--- config.mk ---
export PLATFORM = ihp-sg13g2
export DESIGN_NAME = two_way_demux_reg
export DESIGN_NICKNAME = d
export VERILOG_FILES = /design/src/rtl/two_way_demux_reg.sv
export SDC_FILE = /design/constraint.sdc
export NUM_CORES = 1
export LEC_CHECK = 0
export BUFFER_PORTS_ARGS = -buffer_cell sg13g2_buf_1
export CAP_MARGIN = 10
export CORE_ASPECT_RATIO = 1.2
export CORE_MARGIN = 20
export CORE_UTILIZATION = 50
export DETAILED_ROUTE_END_ITERATION = 6
export PLACE_DENSITY = 0.82
export SLEW_MARGIN = 10
export SYNTH_ARGS = -nofsm -noshare
export SYNTH_HDL_FRONTEND = slang
export SYNTH_SLANG_ARGS = --single-unit
export TNS_END_PERCENT = 5
--- constraint.sdc ---
create_clock -name i_clk -period 1.9 [get_ports i_clk]
set_input_delay 0.57 -clock i_clk [delete_from_list [all_inputs] [get_ports i_clk]]
set_output_delay 0.57 -clock i_clk [all_outputs]
set_load 0.05 [all_outputs]
--- src/rtl/two_way_demux_reg.sv ---
// Registered 1-to-2 demultiplexer with per-lane one-entry output registers and valid/ready.
// Optional broadcast input enabled by defining TWO_WAY_DEMUX_BCAST_EN.
module two_way_demux_reg #(
  parameter int WIDTH     = 16,
  parameter int CNT_WIDTH = 8
) (
  input  logic                 i_clk,
  input  logic                 i_rst,
  input  logic [WIDTH-1:0]     i_in,
  input  logic                 i_in_valid,
  output logic                 o_in_ready,
  input  logic                 i_op,
`ifdef TWO_WAY_DEMUX_BCAST_EN
  input  logic                 i_bcast,
`endif
  output logic [WIDTH-1:0]     o_out0,
  output logic                 o_out0_valid,
  input  logic                 i_out0_ready,
  output logic [WIDTH-1:0]     o_out1,
  output logic                 o_out1_valid,
  input  logic                 i_out1_ready,
  output logic [CNT_WIDTH-1:0] o_cnt0,
  output logic [CNT_WIDTH-1:0] o_cnt1
);

  typedef enum logic {EMPTY = 1'b0, FULL = 1'b1} lane_state_t;

  localparam logic [CNT_WIDTH-1:0] CNT_ONE = {{(CNT_WIDTH-1){1'b0}}, 1'b1};

  lane_state_t          r_state0;
  lane_state_t          r_state1;
  logic [WIDTH-1:0]     r_out0;
  logic [WIDTH-1:0]     r_out1;
  logic [CNT_WIDTH-1:0] r_cnt0;
  logic [CNT_WIDTH-1:0] r_cnt1;

  logic w_can_load0;
  logic w_can_load1;
  logic w_drain0;
  logic w_drain1;
  logic w_accept;
  logic w_load0;
  logic w_load1;

  assign w_can_load0 = (r_state0 == EMPTY) | i_out0_ready;
  assign w_can_load1 = (r_state1 == EMPTY) | i_out1_ready;
  assign w_drain0    = (r_state0 == FULL) & i_out0_ready;
  assign w_drain1    = (r_state1 == FULL) & i_out1_ready;
  assign w_accept    = i_in_valid & o_in_ready;

  // in_ready is forced low while reset is held so no word is accepted into a clearing lane.
`ifdef TWO_WAY_DEMUX_BCAST_EN
  assign o_in_ready = !i_rst & (i_bcast ? (w_can_load0 & w_can_load1)
                                        : (i_op ? w_can_load1 : w_can_load0));
  assign w_load0    = w_accept & (i_bcast | !i_op);
  assign w_load1    = w_accept & (i_bcast | i_op);
`else
  assign o_in_ready = !i_rst & (i_op ? w_can_load1 : w_can_load0);
  assign w_load0    = w_accept & !i_op;
  assign w_load1    = w_accept & i_op;
`endif

  always_ff @(posedge i_clk or posedge i_rst) begin
    if (i_rst) begin
      r_state0 <= EMPTY;
      r_out0   <= '0;
      r_cnt0   <= '0;
    end else begin
      if (w_drain0) begin
        r_cnt0 <= r_cnt0 + CNT_ONE;
      end
      case (r_state0)
        EMPTY: begin
          if (w_load0) begin
            r_state0 <= FULL;
            r_out0   <= i_in;
          end
        end
        FULL: begin
          // A load in the drain cycle replaces the word without a bubble.
          if (w_load0) begin
            r_out0 <= i_in;
          end else if (w_drain0) begin
            r_state0 <= EMPTY;
          end
        end
        default: r_state0 <= EMPTY;
      endcase
    end
  end

  always_ff @(posedge i_clk or posedge i_rst) begin
    if (i_rst) begin
      r_state1 <= EMPTY;
      r_out1   <= '0;
      r_cnt1   <= '0;
    end else begin
      if (w_drain1) begin
        r_cnt1 <= r_cnt1 + CNT_ONE;
      end
      case (r_state1)
        EMPTY: begin
          if (w_load1) begin
            r_state1 <= FULL;
            r_out1   <= i_in;
          end
        end
        FULL: begin
          if (w_load1) begin
            r_out1 <= i_in;
          end else if (w_drain1) begin
            r_state1 <= EMPTY;
          end
        end
        default: r_state1 <= EMPTY;
      endcase
    end
  end

  assign o_out0       = r_out0;
  assign o_out1       = r_out1;
  assign o_out0_valid = (r_state0 == FULL);
  assign o_out1_valid = (r_state1 == FULL);
  assign o_cnt0       = r_cnt0;
  assign o_cnt1       = r_cnt1;

endmodule

# Word level (Yosys, flattened, before mapping)
# Cells that the tools add are included.
# totals
output_inout_bits	51
ff_bits	50
inputBits	22
wordCells	31
# op_classes
bitwise	10
mux	11
n_reduce_logical	2
n_addsub	2
# op_table
cell	count
16-bit two-way mux	2
8-bit by 1-bit adder with 8-bit output (second input constant)	2
1-bit two-way mux	7
1-bit AND	6
1-bit case mux with 2 select lines	2
1-bit zero test	2
1-bit NOT	2
1-bit OR	2

# Depth between registers and ports, before layout
# Gate-level depths: netlist of the first run.
# depth
ltp_word	8
depth_mapped	4
depth_no_buf	3

# Least setup slack after synthesis of the first run
# Ideal clock, no wire load.
# synth_timing
path_kind	in2out
startpoint	input port i_out0_ready
endpoint	output port o_in_ready
slack_ns	0.275
stages	3
required_time_ns	1.330
path_buffers	0
t_arrival_ns	1.055
cell_sequence	nor2b_2 > mux2_2 > nor2_1
# synth_via
elab_chain_cells	3
# synth_rtl
item	line	source
start, declared	18	input logic i_out0_ready,
1-bit OR	45	assign w_can_load0 = (r_state0 == EMPTY) | i_out0_ready;
1-bit two-way mux	58	assign o_in_ready = !i_rst & (i_op ? w_can_load1 : w_can_load0);
1-bit AND	58	
end, declared	11	output logic o_in_ready,
# No other way between the ends.

# Final worst setup path of the first run
# layout_timing
startpoint	input port i_out1_ready
endpoint	output port o_in_ready
# layout_via
elab_chain_cells	3
# layout_rtl
item	line	source
start, declared	21	input logic i_out1_ready,
1-bit OR	46	assign w_can_load1 = (r_state1 == EMPTY) | i_out1_ready;
1-bit two-way mux	58	
1-bit AND	58	
# No other way between the ends.

==> out/summary.md, run 1 <==
The tools report the total track usage as 0.0593. After synthesis the netlist holds a flip-flop and latch count of 50. The initial core utilization is 0.521, and the count of distinct cell types in the synthesized netlist is 18. The later-pin clock latency in the skew report was 0.23 ns; the static leakage was 188 nW.

For this run, the slowest stage of the critical path takes 0.22 ns. The finished cells cover 4420 um2. After clock tree synthesis, the repair step resized 0 gates. The synthesized net count came out at 157. The leading cell type in the layout, fill and taps excluded was sg13g2_buf_1. The dominant cell type by count on the critical path was sg13g2_buf_1. The logs give 2.09 mW for the internal power contribution and 9 for the number of buffers created by CTS. In this run the deepest clock path goes through 2 buffers. The tools report the kind of end point of the critical path as an output pin. Metal2 is the most crowded layer. The detailed router finished its first iteration with 70 violations. The type of the worst setup path was input pin to output pin. Via count of the first global-routing pass: 1434.

The minimum hold slack was 0.280 ns. The total congestion overflow after global routing was 0. The root buffer cell chosen for the clock tree is sg13g2_buf_4. Setup repair after global routing left no endpoint under its margin.

The tools report the relative slew slack as 0.893. The slowest stage cell on the critical path is sg13g2_buf_1. The tools report the element type at the critical path start as an input pin.

The count of mapped cells out of synthesis was 135; the maximum clock frequency was 579 MHz. The logs give 0 for the count of antenna diodes in the layout and 0 for the Metal4 track demand over resource in global routing. Once routing completed, OpenROAD measured the worst setup slack at 0.174 ns. The clock-pin slew on the worst setup and hold paths was 0.04 ns. The routed design could run at a clock period as short as 1.73 ns. The H-tree was split into 3 levels. The relative contribution of sequential cells to total power was 0.619; the fraction of the cycle the final worst path needs was 0.909.

The share of layout cells above drive strength 1 came out at 0.142. The logs give 0 for the initial antenna violation count and 0 ns for the setup total negative slack. For this design, the CTS-stage hold fixing added 0 buffers.

Prior to clock tree synthesis, the placed netlist has a worst setup slack of 0.170 ns. Entering global routing, the biggest net connects 9 pins. The Metal3 layer usage reported by global route is 0.0961, and the iteration count of the initial detailed-routing pass is 4.

Transition time at the pin with the least slew margin: 0.269 ns. For this run, design rule violations remaining after detail routing come to 0. The congestion estimate from routability-driven global placement came to 0.572. The worst IR drop on VDD was 0.00411 V; the total vias in the final route was 1275.

The flow ran to the end, and the final reports show no timing, DRC or antenna violations. The clock group share of total power came out at 0.139. Placement-stage cell area: 4250 um2. Between clock sinks in the finished design, the worst skew comes to 0.00368 ns.

The overall power after layout was 2.94 mW. Combinational fraction of design power: 0.243. TritonCTS built the clock tree. Pin placement for this block handled 73 I/O pins. Number of port buffers: 72. The tools report the fraction of the yosys area taken by sequential cells as 0.666. The first global-routing pass estimated 9940 um of wire. Counting every sink on the clock net gives 50. Dividing the detail-routed wire length by the instance count gives 27.1 um. For the worst setup path, the data arrival time is 1.16 ns. The number of nets still failing antenna checks after routing was 0; the synthesized area per cell was 27.2 um2. Once the clock tree was built, the setup fixing pass inserted 0 buffers. The total power density per cell area was 664 nW/um2; the chip width was 118 um.

The tools report the detailed placement HPWL as 5160 um. Relative to the synthesized area, the layout overhead comes to 20.1%. The number of max-slew violations in the final report was 0; the synthesized area was 3680 um2. Number of rows in the core area: 24. The run gives 0.148 as the Metal2 usage in global routing. The critical path goes through buf_1, nor2b_2, mux2_2, nor2_1, buf_1. The number of endpoints with negative hold slack in the final report was 0. The final layout net count is 251. Dividing the detail-routed via count by the number of cells gives 5.47.

In this run the worst hold path is classified as flip-flop to flip-flop. The largest fanout on the critical path was 5. The run gives 6310 um as the wire length reported by the detailed router. In this run the vertical extent of the chip is 134 um.

Setup violations remaining at the end of the flow were counted as 0. The core region is 7050 um2. For the worst setup path, the data required time is 1.33 ns. The net switching power came out at 0.842 mW. The die outline area is 15800 um2. The number of max-fanout violations in the final report is 0. The library cells used most frequently in the layout, excluding fill and tap cells, are sg13g2_buf_1, sg13g2_dfrbpq_1, sg13g2_mux2_1, sg13g2_mux2_2, sg13g2_xnor2_1. Tap insertion was completed with 0 tapcells. The number of warning messages in the yosys log is 1. The switching portion of total power was 0.287; the number of max-capacitance violations reported was 0.
-- final timing paths --
check                              from          to  depth (start not counted)  slack, ns
max in group asynchronous         i_rst   o_cnt1[7]                          4       0.73
min in group asynchronous         i_rst  o_out0[15]                          2       0.73
hold / removal                o_cnt1[7]   o_cnt1[7]                          1       0.28
setup / recovery           i_out1_ready  o_in_ready                          5       0.17
hold reg to reg               o_cnt1[7]   o_cnt1[7]                          1       0.28
setup reg to reg           o_out1_valid   o_out1[9]                          4       0.76
-- layout make-up --
type / instances / area (um2)
clock inverter: 6 / 32.7
timing repair buffer: 85 / 624
clock buffer: 9 / 131
fill: 348 / 2640
inverter: 5 / 27.2
multi-input combinational: 78 / 1150
sequential: 50 / 2450
-- layer usage --
metal	routed length [um]	part of all wire	up-vias
Metal1	-	-	700
Metal2	3260	0.52	571
Metal3	3050	0.48	4
Metal4	7	0.0011	0
Metal5	0	0	-
-- synth_stat cells (all sizes together) --
library cell	number	area, um2
mux2	33	624
and4	2	30.8
buf	2	47.2
nand3	6	54.4
nor4	2	43.5
dfrbpq	50	2450
xnor2	12	174
nand2	6	43.5
nor2b	2	25.4
or2	2	20.0
nor2	3	21.8
xor2	4	58.1
nand4	2	21.8
nor3	4	36.3
inv	5	27.2
-- flip-flops by register name, summed over array words and instances (netlist names) --
name / count
o_out1: 16
o_out0_valid: 1
o_cnt0: 8
o_out1_valid: 1
o_cnt1: 8
o_out0: 16
-- metrics by stage --
stage,instances,util
4_1_cts,233,0.626
2_1_floorplan,135,-
5_1_grt,233,0.626
3_3_place_gp,218,0.603
6_report,233,0.626
3_5_place_dp,218,0.603
-- critical path: cells and delay by family --
family                 cells  cell delay, ns
AND/OR/NAND/NOR            2            0.13
multiplexers               1            0.14
buffers and inverters      2            0.33
-- power groups by stage --
stage / Clock, mW / Combinational (mW) / Sequential, mW
floorplan: 0 / 0.158 / 2.20
global placement: 0 / 0.711 / 1.83
detailed placement: 0 / 0.723 / 1.84
CTS: 0.416 / 0.724 / 1.82
global route: 0.458 / 0.751 / 1.84
finish: 0.407 / 0.713 / 1.82
-- kinds of logic after synthesis --
logic type,share of synthesized area
xor gates and xnor gates,0.0631
buffers and inverters,0.0202
DFF,0.666
muxes,0.170
and+or+nand+nor,0.0809
(Power assumes the default switching activity.)
==> run 2: changes to the inputs <==
--- a/config.mk
+++ b/config.mk
@@ -5,13 +5,14 @@
 export SDC_FILE = /design/constraint.sdc
 export NUM_CORES = 1
 export LEC_CHECK = 0
-export BUFFER_PORTS_ARGS = -buffer_cell sg13g2_buf_1
+export BUFFER_PORTS_ARGS = -buffer_cell sg13g2_buf_2
 export CAP_MARGIN = 10
 export CORE_ASPECT_RATIO = 1.2
 export CORE_MARGIN = 20
 export CORE_UTILIZATION = 50
 export DETAILED_ROUTE_END_ITERATION = 6
 export PLACE_DENSITY = 0.82
+export REMOVE_ABC_BUFFERS = 1
 export SLEW_MARGIN = 10
 export SYNTH_ARGS = -nofsm -noshare
 export SYNTH_HDL_FRONTEND = slang
==> out/summary.md, run 2 (same netlist as run 1, synthesis figures left out) <==
For the internal power contribution, the log shows 2.15 mW (+2.8%). The cell chosen for the clock root is sg13g2_buf_4. The transition time at the pin with the least slew margin was 0.422 ns (+0.153 ns); the wire length reported by the detailed router was 6500 um (+3.1%).

The number of max-fanout violations in the final report was 0 (unchanged). The vertical die dimension is 134 um (unchanged). The maximum buffer depth of the clock tree is 2 (unchanged), and the total vias in the final route is 1271 (-0.31%).

The highest layer used for signal routing was Metal5. The arrival time at the worst endpoint was 1.04 ns (-0.12 ns). The run finished with clean final reports. The chip width works out to 118 um (unchanged). The number of remaining DRC errors was 0 (unchanged). The H-tree depth was 3 (unchanged). The logs give 15800 um2 (unchanged) for the die outline area and 9 (unchanged) for the pin count of the biggest net entering global routing. The detailed router's first-iteration violation count was 51 (-27%). Time the final worst path needs with I/O delays and setup: 1.61 ns (-0.119 ns).

The run gives 0 (unchanged) as the number of endpoints with negative hold slack in the final report. The weighted congestion reported at the end of routability-driven placement is 0.577 (+0.91%). The element type at the critical path start was an input pin. The Metal3 routed wirelength was 3190 um (+4.8%). The tools report the number of tap instances as 0 (unchanged).

The maximum clock frequency was 622 MHz (+7.4%); the worst-case reg-to-reg path depth was 4 (unchanged). The final setup violation count was 0 (unchanged); the area added between synthesis and finish was 25.1%. The static leakage was 186 nW (-1.2%).

The startpoint identified for the worst register-to-register timing path is o_out0_valid. The largest fanout on the critical path came out at 5 (unchanged). The relative slew slack came out at 0.832 (-0.0612). The total power density per cell area works out to 650 nW/um2 (-2.1%). For the length of routed wiring on Metal2, the log shows 3270 um (+0.31%). The fraction of the cycle the final worst path needs is 0.846 (-0.0626). The critical path starts at i_out1_ready. Worst IR drop on VDD: 0.00441 V (+7.3%). The final layout net count was 254 (+1.2%). The tools report the number of max-slew violations in the final report as 0 (unchanged). For the number of rows in the core area, the log shows 24 (unchanged). In the layout the commonest cells are sg13g2_buf_2, sg13g2_dfrbpq_1, sg13g2_mux2_1, sg13g2_mux2_2, sg13g2_xnor2_1. The worst hold path belongs to the class flip-flop to flip-flop. The share of layout cells above drive strength 1 was 0.449 (+0.308). The area inside the core boundary was 7050 um2 (unchanged); the total track usage was 0.0597 (+0.000456). The switching portion of total power is 0.281 (-0.00636), and the worst hold path stage count is 1 (unchanged). Number of max-capacitance violations reported: 0 (unchanged). The total clock sinks is 50 (unchanged), and the wire length per cell is 27.6 um (+1.7%). The combinational fraction of design power is 0.258 (+0.015), and the number of port buffers is 72 (unchanged).

The via count normalized by instance count is 5.39 (-1.6%), and the quantity of gates resized following cts is 0 (unchanged). Final setup slack of the worst path: 0.293 ns (+0.119 ns). Setup repair after global routing left no endpoint under its margin. For the count of antenna diodes in the layout, the log shows 0 (unchanged).

The logs give 73 (unchanged) for the I/O pin total and 0.610 (-0.009) for the relative contribution of sequential cells to total power. The logs give 0 (unchanged) for the hold buffer count at CTS and 2.99 mW (+1.9%) for the overall power after layout. Clock group share of total power: 0.132 (-0.007). The clock tree skew after final layout came out at 0.00262 ns (-0.00106 ns).

Initial core utilization: 0.521 (unchanged). The iteration count of the initial detailed-routing pass was 4 (unchanged). The endpoint required time on the critical path was 1.33 ns (about the same). The net switching power is 0.840 mW (-0.33%). The detailed placement HPWL is 5440 um (+5.4%).

TritonCTS built the clock tree. The number of buffers created by CTS is 9 (unchanged). The initial antenna violation count came out at 0 (unchanged). The critical path in this run is classified as input pin to output pin. The leading cell type in the layout, fill and taps excluded is sg13g2_buf_2.

The tools report the kind of end point of the critical path as an output pin. The total congestion overflow after global routing is 0 (unchanged). The number of post-CTS setup repair buffers is 0 (unchanged).

The number of nets still failing antenna checks after routing came out at 0 (unchanged). The logs give 0 ns (unchanged) for the setup total negative slack and 0.293 ns (+0.122 ns) for the setup slack at placement. The via count of the first global-routing pass was 1456 (+1.5%); the later-pin clock latency in the skew report was 0.22 ns (about the same). The clock-pin slew on the worst setup and hold paths works out to 0.04 ns (about the same). The Metal4 wire length was 36 um (+410%). The startpoint identified for the worst hold timing path is o_cnt0[7]. First-pass GRT wire length: 9900 um (-0.43%).
-- run 2: final timing paths --
check | end | slack (ns)
hold reg to reg | o_cnt0[7] | 0.28
setup / recovery | o_in_ready | 0.29
hold / removal | o_cnt0[7] | 0.28
min in group asynchronous | o_out0[12] | 0.72
max in group asynchronous | o_cnt1[1] | 0.78
setup reg to reg | o_out0[2] | 0.76
-- run 2: layout make-up --
type | instances | area (um2)
Sequential cell | 50 | 2450
Multi-Input combinational cell | 78 | 1150
Clock inverter | 6 | 32.7
Clock buffer | 9 | 131
Timing Repair Buffer | 88 | 807
Inverter | 5 | 27.2
Fill cell | 329 | 2450
-- run 2: through the flow --
step / std cells / area, um2 / util / hold slack (ns)
after floorplan: 133 / 3630 / - / 0.406
after global routing: 236 / 4600 / 0.652 / 0.289
after global placement: 221 / 4440 / 0.629 / 0.267
after detailed placement: 221 / 4440 / 0.629 / 0.269
after CTS: 236 / 4600 / 0.652 / 0.281
final: 236 / 4600 / 0.652 / 0.276
-- run 2: power groups by stage --
stage	Sequential [mW]	Clock [mW]	Combinational [mW]
2_1_floorplan	2.20	0	0.156
3_3_place_gp	1.84	0	0.775
3_5_place_dp	1.84	0	0.782
4_1_cts	1.83	0.410	0.785
5_1_grt	1.85	0.447	0.809
6_report	1.82	0.395	0.773
-- run 2: worst max-delay path, stage by stage --
cell and delay, ns:
sg13g2_buf_2 0.08, sg13g2_nor2b_2 0.05, sg13g2_mux2_2 0.13, sg13g2_nor2_1 0.05
sg13g2_buf_2 0.15
-- run 2: layer usage --
layer,up-vias,track usage
Metal3,5,0.101
Metal4,2,0
Metal5,-,0
Metal1,706,-
Metal2,558,0.144
==> run 3: changes to the inputs <==
==> constraint.sdc (replaced) <==
create_clock -name i_clk -period 1.6 [get_ports i_clk]
set_input_delay 0.48 -clock i_clk [delete_from_list [all_inputs] [get_ports i_clk]]
set_output_delay 0.48 -clock i_clk [all_outputs]
set_load 0.05 [all_outputs]
==> out/summary.md, run 3 (same netlist as run 1, synthesis figures left out) <==
The run finished with clean final reports. The detailed placement HPWL is 5420 um (-0.26%), and the wire length reported by the detailed router is 6610 um (+1.6%). The arrival time at the worst endpoint is 0.95 ns (-0.09 ns).

The combined flip-flop and latch cell area came out at 2450 um2 (unchanged). The final setup violation count came out at 0 (unchanged). The pin count of the biggest net entering global routing is 9 (unchanged), and the Metal2 usage in global routing is 0.143 (-0.000915). Number of post-CTS setup repair buffers: 0 (unchanged). The Metal4 track demand over resource in global routing came out at 0 (unchanged).

The total vias in the final route is 1267 (-0.31%), and the share of layout cells above drive strength 1 is 0.453 (+0.00424). For the via count of the first global-routing pass, the log shows 1457 (+0.069%). The kind of cell with the highest combined delay along the critical path is buffers and inverters. Among the stages of the critical path, the cell type that occurs most often is sg13g2_buf_2.

The class of the worst hold path is flip-flop to flip-flop. Element type at the critical path start: an input pin. The hold buffer count at CTS is 0 (unchanged). The wire length per cell was 28.0 um (+1.6%). The tools report the maximum buffer depth of the clock tree as 2 (unchanged). The final instance count without filler cells is 236 (unchanged). The via count normalized by instance count works out to 5.37 (-0.31%).

The run gives 24 (unchanged) as the number of rows in the core area. The Metal4 wire length is 10 um (-72%), and the setup total negative slack is 0 ns (unchanged). The placed instance count came out at 221 (unchanged).

The total track usage was 0.0595 (-0.000196). The number of tap instances was 0 (unchanged); the number of max-slew violations in the final report was 0 (unchanged). The iteration count of the initial detailed-routing pass is 4 (unchanged). The run gives 15800 um2 (unchanged) as the die outline area. Setup repair after global routing left no endpoint under its margin.

The total power density per cell area came out at 774 nW/um2 (+19%). The area occupied by multi-input gates was 1150 um2 (unchanged); the number of port buffers was 72 (unchanged). The vertical die dimension works out to 134 um (unchanged). The logs give 3330 um (+2.0%) for the length of routed wiring on Metal2 and 3260 um (+2.2%) for the Metal3 routed wirelength. Number of nets still failing antenna checks after routing: 0 (unchanged). The quantity of gates resized following cts is 0 (unchanged). The tools report the total congestion overflow after global routing as 0 (unchanged). The critical path is of the input pin to output pin type. The tools report the H-tree depth as 3 (unchanged).

The number of endpoints with negative hold slack in the final report is 0 (unchanged), and the later-pin clock latency in the skew report is 0.23 ns (about the same). For the filler cell count, the log shows 340 (+3.3%). The static leakage came out at 184 nW (-1.3%).

The combined buffer and inverter count along the critical path is 2 (unchanged). TritonCTS built the clock tree. The number of buffers created by CTS came out at 9 (unchanged).

The library cell used most frequently in the layout, excluding fill and tap cells, is sg13g2_buf_2. The time the final worst path needs with I/O delays and setup was 1.43 ns. The run gives 0 (unchanged) as the number of max-capacitance violations reported.

The endpoint required time on the critical path is 1.12 ns (-0.21 ns). Clock tree skew after final layout: 0.00168 ns (-0.000937 ns). Number of max-fanout violations in the final report: 0 (unchanged). For this design, the slowest cell found on the critical path is sg13g2_buf_2. The initial core utilization came out at 0.521 (unchanged). The transition time at the pin with the least slew margin is 0.255 ns (-0.167 ns), and the weighted congestion reported at the end of routability-driven placement is 0.573 (-0.62%).

The logs give 0.898 (+0.0665) for the relative slew slack and 0.101 (unchanged) for the Metal3 layer usage reported by global route. The first-pass GRT wire length was 9950 um (+0.51%). The area added between synthesis and finish was 25.2% (about the same); the initial antenna violation count was 0 (unchanged). The count of antenna diodes in the layout was 0 (unchanged). The library cells used most frequently in the layout, excluding fill and tap cells, are sg13g2_buf_2, sg13g2_dfrbpq_1, sg13g2_mux2_1, sg13g2_mux2_2, sg13g2_xnor2_1. I/O pin total: 73 (unchanged).

The chip width was 118 um (unchanged); the total clock sinks was 50 (unchanged). The layer flagged by global routing as most heavily used is Metal2. The fraction of the cycle the final worst path needs is 0.894, and the largest fanout on the critical path is 5 (unchanged). The clock-pin slew on the worst setup and hold paths was 0.04 ns (about the same); the delay of the slowest critical-path stage was 0.15 ns (about the same). The worst IR drop on VDD is 0.00416 V (-5.5%). The tools report the cell chosen for the clock root as sg13g2_buf_4. Derived from the worst setup path, the maximum achievable clock frequency is 699 MHz. The area inside the core boundary is 7050 um2 (unchanged), and the internal reg-to-reg setup slack is 0.56 ns (-0.20 ns).

Walking the worst path, the cells encountered are buf_2, nor2b_2, mux2_2, nor2_1, buf_2. The worst setup path is captured at an output pin. The number of remaining DRC errors is 0 (unchanged). For the detailed router's first-iteration violation count, the log shows 35 (-31%). The final layout net count is 254 (unchanged).
[run 3: cell types whose count changed in the layout (fill, tap and decap cells not counted)]
cell / change
sg13g2_buf_2: +1
sg13g2_buf_1: -1
[run 3: stage by stage]
stage	utilization	setup WS (ns)	hold WS [ns]	power [mW]	cell area, um2
after floorplan	-	0.0376	0.406	2.80	3630
after global placement	0.629	0.175	0.266	3.10	4440
after detailed placement	0.629	0.174	0.270	3.12	4440
after CTS	0.653	0.172	0.283	3.59	4600
after global routing	0.653	0.141	0.289	3.68	4600
final	0.653	0.170	0.276	3.56	4600
[run 3: final timing paths]
kind	start	end	cells past startpoint
max	i_out1_ready	o_in_ready	5
min	o_cnt1[7]	o_cnt1[7]	1
max reg2reg	o_out0_valid	o_out0[3]	5
min reg2reg	o_cnt1[7]	o_cnt1[7]	1
max in group asynchronous	i_rst	o_out1[13]	4
min in group asynchronous	i_rst	o_cnt1[0]	2
[run 3: where the power goes]
part           switching, mW  internal, mW
logic                  0.612         0.308
clock network          0.261         0.218
registers              0.131          2.03
[run 3: final cells by class]
class                      instances  area share
inverter                           5     0.00591
timing repair buffer              88       0.176
clock inverter                     6     0.00709
multi-input combinational         78       0.251
clock buffer                       9      0.0284
sequential                        50       0.532
[run 3: routing by layer]
layer   vias to the layer above  share of wire
Metal4                        0         0.0015
Metal1                      704              -
Metal2                      561           0.50
Metal5                        -              0
Metal3                        2           0.49
